`src/rtl/booth_iter_mul_front_pkg.sv`:
```
// Shared constants and encodings for the iterative radix-4 Booth multiplier front end.
// The default operand width, cycle count, FSM states and Booth digit decode live here.
package booth_iter_mul_front_pkg;

    localparam int DEF_WIDTH = 32;
    localparam int DEF_NCYC  = DEF_WIDTH / 4;

    typedef enum logic [1:0] {
        S_IDLE = 2'd0,
        S_RUN  = 2'd1,
        S_DONE = 2'd2
    } state_e;

    typedef enum logic [2:0] {
        DIG_ZERO = 3'd0,
        DIG_POS1 = 3'd1,
        DIG_POS2 = 3'd2,
        DIG_NEG1 = 3'd3,
        DIG_NEG2 = 3'd4
    } booth_dig_e;

    // Window bits are {b[2j+1], b[2j], b[2j-1]}.
    function automatic booth_dig_e booth_decode(input logic [2:0] win);
        booth_dig_e dig;
        case (win)
            3'b001, 3'b010: dig = DIG_POS1;
            3'b011:         dig = DIG_POS2;
            3'b100:         dig = DIG_NEG2;
            3'b101, 3'b110: dig = DIG_NEG1;
            default:        dig = DIG_ZERO;
        endcase
        return dig;
    endfunction

    function automatic int ncyc_of(input int width);
        return width / 4;
    endfunction

endpackage

```
`src/rtl/booth_iter_mul_front_if.sv`:
```
// Operand/product bus of the Booth multiplier front end.
// A transfer happens on a rising edge where valid && ready; the sender holds its data until then.
interface booth_iter_mul_front_if
    import booth_iter_mul_front_pkg::*;
#(
    parameter int WIDTH = DEF_WIDTH
);
    logic                 in_valid;
    logic                 in_ready;
    logic [WIDTH-1:0]     in_a;
    logic [WIDTH-1:0]     in_b;
    logic                 out_valid;
    logic                 out_ready;
    logic [2*WIDTH-1:0]   out_sum;
    logic [2*WIDTH-1:0]   out_carry;
    logic                 busy;

    modport master (
        output in_valid, in_a, in_b, out_ready,
        input  in_ready, out_valid, out_sum, out_carry, busy
    );

    modport slave (
        input  in_valid, in_a, in_b, out_ready,
        output in_ready, out_valid, out_sum, out_carry, busy
    );
endinterface

```
`src/rtl/booth_iter_mul_front_csa42.sv`:
```
// 4:2 compressor over 2*length-bit two's-complement inputs, widened by one bit internally.
// in1+in2+in3+in4+cin == out2 + 2*out1 + 2^(2*length+1)*cout.
module csa_4to2 #(
    parameter int length = 32
) (
    input  logic [2*length-1:0] in1,
    input  logic [2*length-1:0] in2,
    input  logic [2*length-1:0] in3,
    input  logic [2*length-1:0] in4,
    input  logic                cin,
    output logic [2*length:0]   out1,
    output logic [2*length:0]   out2,
    output logic                cout
);
    localparam int N = 2 * length + 1;

    logic [N-1:0] a, b, c, d;
    logic [N-1:0] s1, c1, ci;

    assign a = {in1[2*length-1], in1};
    assign b = {in2[2*length-1], in2};
    assign c = {in3[2*length-1], in3};
    assign d = {in4[2*length-1], in4};

    assign s1 = a ^ b ^ c;
    assign c1 = (a & b) | (a & c) | (b & c);

    // First-stage carries ripple exactly one position into the second stage.
    assign ci   = {c1[N-2:0], cin};
    assign out2 = s1 ^ d ^ ci;
    assign out1 = (s1 & d) | (s1 & ci) | (d & ci);
    assign cout = c1[N-1];
endmodule

```
`src/rtl/booth_iter_mul_front_pp_sel.sv`:
```
// Radix-4 Booth partial-product selector: picks 0, +M, +2M, -M or -2M from a 3-bit window.
// Output is unshifted; the caller aligns it to the digit weight.
module booth_pp_sel
    import booth_iter_mul_front_pkg::*;
#(
    parameter int WIDTH = DEF_WIDTH
) (
    input  logic [2:0]         win,
    input  logic [2*WIDTH-1:0] m,
    input  logic [2*WIDTH-1:0] m2,
    input  logic [2*WIDTH-1:0] mn,
    input  logic [2*WIDTH-1:0] m2n,
    output logic [2*WIDTH-1:0] pp
);
    booth_dig_e dig;

    always_comb begin
        dig = booth_decode(win);
        pp  = '0;
        case (dig)
            DIG_POS1: pp = m;
            DIG_POS2: pp = m2;
            DIG_NEG1: pp = mn;
            DIG_NEG2: pp = m2n;
            default:  pp = '0;
        endcase
    end
endmodule

```
`src/rtl/booth_iter_mul_front.sv`:
```
// Iterative radix-4 Booth multiplier front end: two partial products per cycle folded
// into a redundant sum/carry accumulator; the product is out_sum + out_carry mod 2^(2*WIDTH).
module booth_iter_mul_front
    import booth_iter_mul_front_pkg::*;
#(
    parameter int WIDTH = DEF_WIDTH
) (
    input  logic                  clk,
    input  logic                  rst_n,
    booth_iter_mul_front_if.slave bus,
    output state_e                dbg_state
);
    localparam int PW   = 2 * WIDTH;
    localparam int NCYC = ncyc_of(WIDTH);
    localparam int CW   = (NCYC > 1) ? $clog2(NCYC) : 1;

    state_e state, state_nxt;

    logic [PW-1:0]    m_r, m2_r, mn_r, m2n_r;
    logic [WIDTH-1:0] b_sh;
    logic             b_last;
    logic [PW-1:0]    acc_sum, acc_carry;
    logic [CW-1:0]    cnt;

    logic [PW-1:0]    m_ext;
    logic [2:0]       win0, win1;
    logic [PW-1:0]    sel0, sel1, pp0, pp1;
    logic [PW:0]      c_out1, c_out2;
    logic             c_cout;
    logic             unused_bits;

    assign m_ext = {{WIDTH{bus.in_a[WIDTH-1]}}, bus.in_a};

    // b_sh is consumed four bits per cycle; b_last carries the overlap bit b[4*cnt-1].
    assign win0 = {b_sh[1:0], b_last};
    assign win1 = b_sh[3:1];

    booth_pp_sel #(.WIDTH(WIDTH)) u_sel0 (
        .win (win0),
        .m   (m_r),
        .m2  (m2_r),
        .mn  (mn_r),
        .m2n (m2n_r),
        .pp  (sel0)
    );

    booth_pp_sel #(.WIDTH(WIDTH)) u_sel1 (
        .win (win1),
        .m   (m_r),
        .m2  (m2_r),
        .mn  (mn_r),
        .m2n (m2n_r),
        .pp  (sel1)
    );

    assign pp0 = sel0 << {cnt, 2'b00};
    assign pp1 = sel1 << {cnt, 2'b10};

    csa_4to2 #(.length(WIDTH)) u_csa (
        .in1  (acc_sum),
        .in2  (acc_carry),
        .in3  (pp0),
        .in4  (pp1),
        .cin  (1'b0),
        .out1 (c_out1),
        .out2 (c_out2),
        .cout (c_cout)
    );

    // Bits at or above 2^PW are dropped; the accumulator is exact modulo 2^PW.
    assign unused_bits = ^{c_out2[PW], c_out1[PW:PW-1], c_cout};

    always_ff @(posedge clk or negedge rst_n) begin
        if (!rst_n) state <= S_IDLE;
        else        state <= state_nxt;
    end

    always_comb begin
        state_nxt = state;
        case (state)
            S_IDLE: if (bus.in_valid) state_nxt = S_RUN;
            S_RUN:  if (cnt == CW'(NCYC - 1)) state_nxt = S_DONE;
            S_DONE: if (bus.out_ready) state_nxt = S_IDLE;
            default: state_nxt = S_IDLE;
        endcase
    end

    always_ff @(posedge clk or negedge rst_n) begin
        if (!rst_n) begin
            m_r       <= '0;
            m2_r      <= '0;
            mn_r      <= '0;
            m2n_r     <= '0;
            b_sh      <= '0;
            b_last    <= 1'b0;
            acc_sum   <= '0;
            acc_carry <= '0;
            cnt       <= '0;
        end else begin
            case (state)
                S_IDLE: begin
                    if (bus.in_valid) begin
                        m_r       <= m_ext;
                        m2_r      <= m_ext << 1;
                        mn_r      <= -m_ext;
                        m2n_r     <= -(m_ext << 1);
                        b_sh      <= bus.in_b;
                        b_last    <= 1'b0;
                        acc_sum   <= '0;
                        acc_carry <= '0;
                        cnt       <= '0;
                    end
                end
                S_RUN: begin
                    acc_sum   <= c_out2[PW-1:0];
                    acc_carry <= {c_out1[PW-2:0], 1'b0};
                    cnt       <= cnt + 1'b1;
                    b_sh      <= b_sh >> 4;
                    b_last    <= b_sh[3];
                end
                default: ;
            endcase
        end
    end

    assign bus.in_ready  = (state == S_IDLE);
    assign bus.out_valid = (state == S_DONE);
    assign bus.busy      = (state != S_IDLE);
    assign bus.out_sum   = acc_sum;
    assign bus.out_carry = acc_carry;
    assign dbg_state     = state;
endmodule

```
`src/flat_wrapper.sv`:
```
// flat-port wrapper written by rule: the top's interface ports become plain ports
module booth_iter_mul_front_flat import booth_iter_mul_front_pkg::*;
#(
    parameter int WIDTH = DEF_WIDTH
)
  (clk, rst_n, dbg_state, bus_in_valid, bus_in_a, bus_in_b, bus_out_ready, bus_in_ready, bus_out_valid, bus_out_sum, bus_out_carry, bus_busy);
  booth_iter_mul_front_if #(.WIDTH(WIDTH)) bus_i ();
  input  logic clk;
  input  logic rst_n;
  output state_e dbg_state;
  input wire logic [$bits(bus_i.in_valid)-1:0] bus_in_valid;
  input wire logic [$bits(bus_i.in_a)-1:0] bus_in_a;
  input wire logic [$bits(bus_i.in_b)-1:0] bus_in_b;
  input wire logic [$bits(bus_i.out_ready)-1:0] bus_out_ready;
  output wire logic [$bits(bus_i.in_ready)-1:0] bus_in_ready;
  output wire logic [$bits(bus_i.out_valid)-1:0] bus_out_valid;
  output wire logic [$bits(bus_i.out_sum)-1:0] bus_out_sum;
  output wire logic [$bits(bus_i.out_carry)-1:0] bus_out_carry;
  output wire logic [$bits(bus_i.busy)-1:0] bus_busy;
  assign bus_i.in_valid = bus_in_valid;
  assign bus_i.in_a = bus_in_a;
  assign bus_i.in_b = bus_in_b;
  assign bus_i.out_ready = bus_out_ready;
  assign bus_in_ready = bus_i.in_ready;
  assign bus_out_valid = bus_i.out_valid;
  assign bus_out_sum = bus_i.out_sum;
  assign bus_out_carry = bus_i.out_carry;
  assign bus_busy = bus_i.busy;
  booth_iter_mul_front #(.WIDTH(WIDTH)) u_core (.clk(clk), .rst_n(rst_n), .bus(bus_i), .dbg_state(dbg_state));
endmodule
```
`config.mk`:
```
export PLATFORM = asap7
export DESIGN_NAME = booth_iter_mul_front_flat
export DESIGN_NICKNAME = d
export VERILOG_FILES = /design/src/rtl/booth_iter_mul_front_pkg.sv /design/src/rtl/booth_iter_mul_front_if.sv /design/src/rtl/booth_iter_mul_front_csa42.sv /design/src/rtl/booth_iter_mul_front_pp_sel.sv /design/src/rtl/booth_iter_mul_front.sv /design/src/flat_wrapper.sv
export SDC_FILE = /design/constraint.sdc
export NUM_CORES = 1
export LEC_CHECK = 0
export ABC_AREA = 1
export ABC_CLOCK_PERIOD_IN_PS = 790
export BUFFER_PORTS_ARGS = -buffer_cell BUFx2_ASAP7_75t_R
export CORE_UTILIZATION = 65
export CORNER = TC
export CTS_CLUSTER_DIAMETER = 8
export DETAILED_ROUTE_END_ITERATION = 10
export HOLD_SLACK_MARGIN = 6.0
export PLACE_DENSITY = 0.88
export SKIP_CTS_REPAIR_TIMING = 1
export SYNTH_ARGS = -nofsm -noshare
export SYNTH_HDL_FRONTEND = slang
export SYNTH_SLANG_ARGS = --single-unit
```
`constraint.sdc`:
```
# times in ps, capacitances in fF
create_clock -name clk -period 790 [get_ports clk]
set_input_delay 118.5 -clock clk [delete_from_list [all_inputs] [get_ports clk]]
set_output_delay 118.5 -clock clk [all_outputs]
set_load 5 [all_outputs]
```
==> summary.txt, run 1 <==
Yosys
  – Simple-gate area share of the yosys netlist: 19.1%
  – Synth top cells by count: 356 x INVx1, 237 x OAI21x1, 228 x DFFASRHQNx1
  – Sequential share of the synthesized area: 29.6%
  – Post-synthesis xor/xnor area fraction: 2.50%
  – Top post-synthesis cells by area: DFFASRHQNx1 30%, OAI21x1 9.5%, AO21x1 6.3%, FAx1 6.1%, AOI21x1 6.0%
  – Post-synth cell types: 43
  – Warnings, synthesis: 1
  – Syn Inst Count: 2,313
  – Compound-gate portion of the synthesized area: 33.5%
  – Count leader, synth: INVx1
  – Largest family of logic cells by synthesized area: compound AO/OA/AOI/OAI gates
  – Cell taking the most area after synthesis: DFFASRHQNx1
  – Yosys reg bits: 228
  – Syn avg cell area: 0.126 um^2
  – Adder-cell share of the synthesized area: 6.07%
  – Async set-reset flop share out of synthesis: 100%
  – Syn Std Cell Area: 292 um^2
  – Post-synth top area share: 29.6%
  – Ys flop type: DFFASRHQNx1

Placed design
  – Post-DP HPWL: 5.86 mm
  – Buffers on Ports: 198
  – Routability congestion estimate: 0.656

Timing
  – Hold WS: 15.3 ps
  – Final Hold Vio Count: 0
  – Setup tns final: 0 ps
  – Slew Limit Headroom: 5.39%
  – Post-route clock period utilization: 85.1%
  – RSZ-0062 raised after global routing: no
  – Clk_skew: 9.97 ps
  – Final Critical Period: 672 ps
  – Fin. max-slew vios: 0
  – Worst-Margin Slew: 303 ps
  – FMAX: 1490 MHz
  – Setup Viol. Count Final: 0

Clock tree
  – Clock tree root buffer cell: BUFx4
  – CTS Sinks: 228
  – H-Tree Depth: 1
  – Clk Latency, worst-skew pair: 109 ps
  – CTS Buffer Depth: 3
  – Worst-path clk slew: 17 ps
  – CTS tree: done
  – Total CTS buffers: 30

Layout
  – Diode count: 0
  – P&R area growth vs syn: 10.5%
  – Multi-input gate area: 179 um^2
  – Fraction of layout cells with a size suffix above 1: 18.6%
  – NumNets Final: 2,808
  – Fill cell total of the finished layout: 2,204
  – Register area: 86.4 um^2

Global routing
  – M2 track demand over resource: 38.7%
  – Gr ovfl total: 0
  – Number of global-route vias before repair: 20,829
  – M3 usage: 33.9%
  – GR Layer Usage M4: 5.72%
  – Largest net degree at the start of global routing: 137
  – First-pass GRT wire length: 11.4 mm
  – Gr busiest metal: M2
  – All-Layer GR Usage: 16.6%

Critical path
  – CP required: 873 ps
  – Critical path class: flip-flop to flip-flop
  – Critical Path End Type: flip-flop
  – Crit-path cells: XOR2x2 -> NAND2x1 -> INVx1 -> BUFx3 -> AOI22x1 -> OA211x2 -> NOR2x1 -> OAI21x1 -> NAND2x1 -> AOI21x1 -> FAx1 -> INVx1 -> AOI21x1 -> INVx1 -> AOI21x1 -> OAI21x1 -> NAND2x1
  – Slowest cell on crit path: DFFASRHQNx1
  – Max incr delay on CP: 77 ps
  – Critical path arrival: 756 ps
  – Critical path peak fanout: 19
  – CP startpoint kind: flip-flop

Run
  – Max Cap Violations: 0

Floorplan
  – Rows: 78
  – Die width: 23.2 um
  – Core outline area: 446 um^2
  – IO Pins: 201
  – Die area: 539 um^2
  – Initial Util: 65.6%
  – Die height: 23.2 um

Run status
  – Status: complete, no violations

Route
  – First-pass DRT Iterations: 4
  – Detailed Route WL: 7.52 mm
  – Vias per cell: 8.19
  – Routed WL per cell: 2.65 um
  – Residual DRC: 0
  – Routed Antenna Nets: 0
  – Via count: 23,199
  – DRT iter0 DRCs: 756

Min path
  – Worst min path class: input pin to async pin
-- cells by family (layout without fill, tap and decap cells) --
family | count (synthesis) | after routing
AOI/OAI and AO/OA | 858 | 858
and+or+nand+nor | 588 | 588
buffers and inverters | 505 | 641
DFF | 228 | 228
adders and majority gates | 87 | 87
xor gates and xnor gates | 45 | 45
other | 2 | 230
-- critical path, delay by kind of cell (launching register included) --
kind / cells / cell delay [ps]
buf+inv: 4 / 161
flops: 1 / 77
compound gates: 7 / 153
fa+ha+maj: 1 / 77
simple gates: 4 / 102
xor+xnor: 1 / 68
-- worst paths after layout --
check	startpoint	end	slack [ps]	cells past startpoint
worst max-delay path	u_core.b_sh[0]	u_core.bus.out_sum[18]	118	17
worst min-delay path	rst_n	u_core.bus.out_sum[59]	15	2
worst max register to register	u_core.b_sh[0]	u_core.bus.out_sum[18]	118	17
worst min register to register	u_core.bus.out_sum[33]	u_core.bus.out_sum[33]	56	1
max in group asynchronous	rst_n	u_core.m_r[2]	581	3
min in group clk	bus_in_b[28]	u_core.b_sh[28]	32	2
-- placed cells by master, fill, tap and decap left out, drive strengths merged, types with 38 or more instances in the layout --
cell,count
NAND2,178
OAI22,58
BUF,277
OAI21,237
AO21,212
FA,87
AOI21,150
INV,362
OA21,62
NOR2,200
AO32,51
DFFASRHQN,228
AOI22,38
TIEHI,228
AND3,49
AND2,78
-- layer usage --
metal	wire [um]	part of all wire, %
M7	8	0.11
M6	9	0.12
M5	224	3.0
M4	1350	18
M3	3710	49
M2	2220	29
-- registers in the layout, indices dropped and copies added (netlist names) --
signal,count
u_core.b_last,1
u_core.b_sh,32
u_core.bus.out_carry,62
u_core.bus.out_sum,64
u_core.cnt,3
u_core.dbg_state,2
u_core.m_r,31
u_core.mn_r,33
-- stage by stage --
| step | worst slack, ps | instances | utilization (%) | instance area, um^2 |
|---|---|---|---|---|
| after global placement | 166 | 2774 | 70.2 | 313 |
| final | 118 | 2833 | 72.5 | 323 |
| after global routing | 108 | 2833 | 72.5 | 323 |
| after floorplan | 239 | 2541 | - | 302 |
| after CTS | 139 | 2831 | 72.3 | 323 |
| after detailed placement | 147 | 2775 | 70.3 | 313 |
-- final cells by class --
class / instances / share of cell area, %
Sequential cell: 228 / 26.8
Tie cell: 230 / 3.11
Multi-Input combinational cell: 1578 / 55.4
Timing Repair Buffer: 226 / 5.53
Clock inverter: 5 / 0.289
Tap cell: 156 / 1.41
Inverter: 359 / 4.93
Clock buffer: 51 / 2.60
Power of run 1 is not shown: default switching activity piles up to over one toggle a cycle in this logic, so the estimate is an artifact.
==> inputs of run 2 (changes only) <==
Settings changed: ABC_CLOCK_PERIOD_IN_PS 790 to 860.
Clock period 790 ps to 860 ps, I/O delays scaled along.
==> run 2 against run 1 <==
  * The flow now finishes with violations (max-slew violations)
  * Count of clock-buffer cells in the layout is 3 lower
  * Clock skew down 0.32 ps
  * Worst setup slack better by 34 ps
  * Utilization down 0.50 points
  * Critical path depth decreased by 4
  * Final area decreased by 0.69%
  * Global-route usage down 0.072 points
  * Register-to-register slack gained 34 ps
  * Critical path type unchanged
  * Critical endpoint is now u_core.bus.out_sum[25]
  * Highest routed layer is now M6
==> summary.txt, run 2 (synthesis results as in run 1) <==
Layout
  – Fraction of layout cells with a size suffix above 1: 18.3% (-0.31 points)
  – P&R area growth vs syn: 9.70%
  – Most common cell after layout, fill and taps aside: INVx1
  – Core Util, Final: 72.0% (-0.50 points)
  – Register area: 86.4 um^2 (unchanged)
  – Commonest non-fill, non-tap cells in the layout: 351 x INVx1, 237 x OAI21x1, 228 x DFFASRHQNx1, 228 x TIEHIx1, 210 x AO21x1
  – Fill cell total of the finished layout: 2,188 (-0.73%)
  – Max FFs per register: 64 (unchanged)
  – NumNets Final: 2,800 (-0.28%)
  – Diode count: 0 (unchanged)
  – Design Area, Final: 321 um^2 (-0.69%)
  – Fin cells: 2,823 (-0.35%)
  – Multi-input gate area: 179 um^2 (unchanged)

Placed design
  – Placed inst area: 313 um^2 (-0.20%)
  – Post-DP HPWL: 5.85 mm (-0.14%)
  – Placed cells: 2,770 (-0.18%)
  – Buffers on Ports: 198 (unchanged)
  – Routability congestion estimate: 0.661 (+0.82%)

Critical path
  – CP required: 940 ps (+67 ps)
  – CP startpoint kind: flip-flop
  – Slowest cell on crit path: DFFASRHQNx1
  – Crit-path cells: INVx1 -> NAND2x1 -> INVx2 -> AOI22x1 -> AND3x1 -> NOR2x1 -> NAND2x1 -> AND3x1 -> AO21x1 -> FAx1 -> XOR2x2 -> XOR2x1 -> OAI21x1
  – Critical path arrival: 789 ps (+33 ps)
  – Critical path peak fanout: 18 (-1)
  – Critical path class: flip-flop to flip-flop
  – Max incr delay on CP: 118 ps (+41 ps)
  – Critical Path End Type: flip-flop

Route
  – Detailed Route WL: 7.47 mm (-0.61%)
  – DRT iter0 DRCs: 725 (-4.1%)
  – Routed Antenna Nets: 0 (unchanged)
  – Residual DRC: 0 (unchanged)
  – Vias per cell: 8.20 (about the same)
  – First-pass DRT Iterations: 6 (+2)
  – Via count: 23,139 (-0.26%)
  – Routed WL per cell: 2.65 um (-0.26%)

Floorplan
  – Initial Util: 65.6% (unchanged)
  – Die width: 23.2 um (unchanged)
  – Die area: 539 um^2 (unchanged)
  – Core outline area: 446 um^2 (unchanged)
  – IO Pins: 201 (unchanged)
  – Rows: 78 (unchanged)
  – Die height: 23.2 um (unchanged)

Timing
  – Slew Limit Headroom: -6.48% (-12 points)
  – Setup tns final: 0 ps (unchanged)
  – Final Hold Vio Count: 0 (unchanged)
  – Worst-Margin Slew: 341 ps (+38.0 ps)
  – Final Critical Period: 709 ps (+36.5 ps)
  – Setup Viol. Count Final: 0 (unchanged)
  – Fin. max-slew vios: 25 (+25)
  – Clk_skew: 9.65 ps (-0.323 ps)
  – Post-route clock period utilization: 82.4% (-2.7 points)
  – FMAX: 1410 MHz (-5.1%)
  – RSZ-0062 raised after global routing: no

Global routing
  – All-Layer GR Usage: 16.5% (-0.072 points)
  – Number of global-route vias before repair: 20,521 (-1.5%)
  – Gr ovfl total: 0 (unchanged)
  – Largest net degree at the start of global routing: 127 (-7.3%)
  – First-pass GRT wire length: 11.3 mm (-0.69%)

Clock tree
  – CTS Buffer Depth: 3 (unchanged)
  – Worst-path clk slew: 16 ps (about the same)
  – Clock tree root buffer cell: BUFx4
  – CTS tree: done
  – H-Tree Depth: 1 (unchanged)
  – Clk Latency, worst-skew pair: 110 ps (about the same)
  – Total CTS buffers: 29 (-3.3%)
  – CTS Sinks: 228 (unchanged)

Run
  – Max Cap Violations: 0 (unchanged)

Run status
  – Status: complete, but fails checks
  – Failing checks: max-slew violations

Min path
  – Worst min path class: input pin to async pin
==> run 2: changes by cell type in the layout (fill, tap and decap cells not counted), sizes merged <==
cell,delta
BUF,-10
INV,+1
CKINVDC,-1
==> run 2: path summary, 6_finish.rpt <==
| kind | startpoint | endpoint | slack, ps | depth (start not counted) |
|---|---|---|---|---|
| worst max-delay path | u_core.b_sh[1] | u_core.bus.out_sum[25] | 151 | 13 |
| worst max register to register | u_core.b_sh[1] | u_core.bus.out_sum[25] | 151 | 13 |
| worst min register to register | u_core.bus.out_sum[33] | u_core.bus.out_sum[33] | 55 | 1 |
| worst min-delay path | rst_n | u_core.bus.out_sum[59] | 20 | 1 |
| min in group clk | bus_in_a[3] | u_core.m_r[3] | 41 | 2 |
| max in group asynchronous | rst_n | u_core.m_r[6] | 658 | 2 |
==> run 2: worst max-delay path: cells and delay by family, from the launching register on <==
family / cells / cell delay (ps)
simple gates: 5 / 170
buf+inv: 2 / 141
flops: 1 / 118
fa+ha+maj: 1 / 92
compound gates: 3 / 77
xor+xnor: 2 / 71
==> run 2: through the flow <==
stage	setup slack, ps	hold slack, ps
final	151	20.0
after CTS	175	29.4
after global routing	142	18.8
after global placement	190	55.4
after detailed placement	173	56.0
after floorplan	309	54.3
==> run 2: per-layer routing <==
metal	wire [um]	global-route usage, %	part of all wire, %	up-vias
M1	-	-	-	7960
M2	2190	38.7	29	12532
M3	3710	33.8	50	2376
M4	1310	5.33	18	269
M5	257	3.35	3.4	2
M6	2	0	0.027	0
M7	0	0	0	-
==> run 2: layout make-up <==
cell class	instances	share of cell area (%)
multi-input cells	1578	55.8
flip-flops and latches	228	26.9
repair buffers	219	5.22
inverters	359	4.97
tie cells	230	3.14
clock buffers	48	2.34
well taps	156	1.42
clock inverters	5	0.223
Power of run 2 is left out for the same reason.
==> inputs of run 3 (changes only) <==
Settings changed: ABC_CLOCK_PERIOD_IN_PS 860 to 745, CORE_UTILIZATION 65 to 61, PLACE_DENSITY 0.88 to 0.83.
Clock period 860 ps to 745 ps, I/O delays scaled along.
==> run 3 against run 2 <==
  * The run now ends clean
  * Die area rose by 6.0%
  * Utilization down 3.0 points
  * Global-route usage down 0.87 points
  * Critical path depth rose by 1
  * Register-to-register slack worse by 25 ps
  * Worst hold slack worse by 9.0 ps
  * Largest cell class unchanged
  * Sequential cell count unchanged
  * First-iteration DRC count grew 6.2%
  * Via count fell by 0.39%
  * Worst setup slack worse by 25 ps
  * Critical path type unchanged
  * Routed wire length grew 0.16%
  * Non-clock buffer count up 14
==> summary.txt, run 3 (synthesis results as in run 1) <==
Layout
  – Register area: 86.4 um^2 (unchanged)
  – Diode count: 0 (unchanged)
  – Multi-input gate area: 179 um^2 (unchanged)
  – Most common cell after layout, fill and taps aside: INVx1
  – NumNets Final: 2,807 (+0.25%)
  – Commonest non-fill, non-tap cells in the layout: 351 x INVx1, 237 x OAI21x1, 228 x DFFASRHQNx1, 228 x TIEHIx1, 210 x AO21x1
  – P&R area growth vs syn: 11.1%
  – Max FFs per register: 64 (unchanged)
  – Fill cell total of the finished layout: 2,404 (+9.9%)
  – Fraction of layout cells with a size suffix above 1: 18.3% (+0.031 points)

Clock tree
  – H-Tree Depth: 1 (unchanged)
  – CTS Buffer Depth: 3 (unchanged)
  – Clock tree root buffer cell: BUFx8
  – Worst-path clk slew: 16 ps (about the same)
  – CTS Sinks: 228 (unchanged)
  – Clk Latency, worst-skew pair: 98 ps (-12 ps)
  – CTS tree: done
  – Total CTS buffers: 22 (-24%)

Timing
  – Final Critical Period: 619 ps (-89.9 ps)
  – Setup tns final: 0 ps (unchanged)
  – Clk_skew: 12.0 ps (+2.33 ps)
  – Fin. max-slew vios: 0 (-100%)
  – Setup Viol. Count Final: 0 (unchanged)
  – Worst-Margin Slew: 312 ps (-28.5 ps)
  – RSZ-0062 raised after global routing: no
  – Slew Limit Headroom: 2.43% (+8.9 points)
  – FMAX: 1620 MHz (+15%)
  – Post-route clock period utilization: 83.1% (+0.65 points)
  – Final Hold Vio Count: 0 (unchanged)

Global routing
  – First-pass GRT wire length: 11.4 mm (+0.32%)
  – Number of global-route vias before repair: 20,486 (-0.17%)
  – Gr ovfl total: 0 (unchanged)
  – All-Layer GR Usage: 15.7% (-0.87 points)
  – Largest net degree at the start of global routing: 101 (-20%)

Floorplan
  – Die height: 23.9 um (+3.0%)
  – Initial Util: 62.1% (-3.5 points)
  – Die area: 571 um^2 (+6.0%)
  – Die width: 23.9 um (+3.0%)
  – Rows: 80 (+2.6%)
  – IO Pins: 201 (unchanged)
  – Core outline area: 471 um^2 (+5.7%)

Critical path
  – Crit-path cells: XOR2x2 -> NAND2x1 -> INVx2 -> NAND2x1 -> NAND2x1 -> AOI21x1 -> AO21x1 -> NOR2x1 -> NOR2x1 -> AO21x1 -> FAx1 -> XOR2x2 -> XOR2x2 -> OAI21x1
  – Worst reg2reg startpoint: u_core.b_sh[0]
  – CP startpoint kind: flip-flop
  – Max incr delay on CP: 87 ps (-31 ps)
  – CP required: 810 ps (-130 ps)
  – Reg-to-reg slack, setup: 126 ps (-25 ps)
  – Critical path peak fanout: 19 (+1)
  – Worst path bufs/invs: 1 (-1)
  – RR Endpoint: u_core.bus.out_sum[21]
  – Family with the most delay on the worst path: XOR/XNOR gates
  – Critical path class: flip-flop to flip-flop
  – CP Launch Point: u_core.b_sh[0]
  – Worst R2R Path Depth: 14 (+1)
  – Slowest cell on crit path: FAx1
  – Critical path arrival: 684 ps (-105 ps)
  – Critical Path End Type: flip-flop

Placed design
  – Buffers on Ports: 198 (unchanged)
  – Post-DP HPWL: 5.92 mm (+1.1%)
  – Routability congestion estimate: 0.644 (-2.6%)

Route
  – DRT iter0 DRCs: 770 (+6.2%)
  – Residual DRC: 0 (unchanged)
  – Via count: 23,048 (-0.39%)
  – Vias per cell: 8.15 (-0.57%)
  – Detailed Route WL: 7.48 mm (+0.16%)
  – Routed WL per cell: 2.65 um (about the same)
  – Routed Antenna Nets: 0 (unchanged)
  – First-pass DRT Iterations: 5 (-1)

Run status
  – Status: complete, no violations

Run
  – Max Cap Violations: 0 (unchanged)

Min path
  – Worst min path class: input pin to async pin
[run 3: changes by cell type in the layout (fill, tap and decap cells not counted), moves of 3 or more]
cell	delta
BUFx10	-5
BUFx16f	+19
BUFx2	-8
BUFx3	+13
BUFx4	-3
BUFx8	-29
CKINVDCx8	+3
INVx8	+5
[run 3: layout make-up]
cell class / count / area share, %
tap: 160 / 1.44
clock buffer: 22 / 2.04
sequential: 228 / 26.6
inverter: 359 / 4.91
clock inverter: 18 / 1.28
timing repair buffer: 233 / 5.55
tie: 230 / 3.10
multi-input combinational: 1578 / 55.1
[run 3: metal layers]
layer	wire, um	vias up	GRT usage (%)
M1	-	7968	-
M2	2340	12653	37.2
M3	3680	2196	31.9
M4	1230	225	4.81
M5	235	4	2.94
M6	0	2	0
M7	2	-	0
[run 3: how the worst max path moves through the flow]
stage / endpoint / slack, ps / depth (start not counted)
floorplan: u_core.bus.out_sum[30] / 194 / 15
global placement: u_core.bus.out_sum[28] / 152 / 15
finish: u_core.bus.out_sum[21] / 126 / 14
detailed placement: u_core.bus.out_sum[28] / 139 / 15
global route: u_core.bus.out_sum[21] / 110 / 14
CTS: u_core.bus.out_sum[28] / 138 / 15
[run 3: per-stage QoR]
stage / instance area [um^2] / hold WS (ps) / instances / utilization [%] / setup slack, ps
after global routing: 325 / 10.0 / 2828 / 68.9 / 110
final: 325 / 11.0 / 2828 / 68.9 / 126
after global placement: 314 / 55.6 / 2788 / 66.6 / 152
after CTS: 325 / 14.1 / 2828 / 68.9 / 138
after detailed placement: 314 / 56.4 / 2788 / 66.6 / 139
after floorplan: 302 / 54.3 / 2541 / - / 194
Power of run 3 is left out for the same reason.
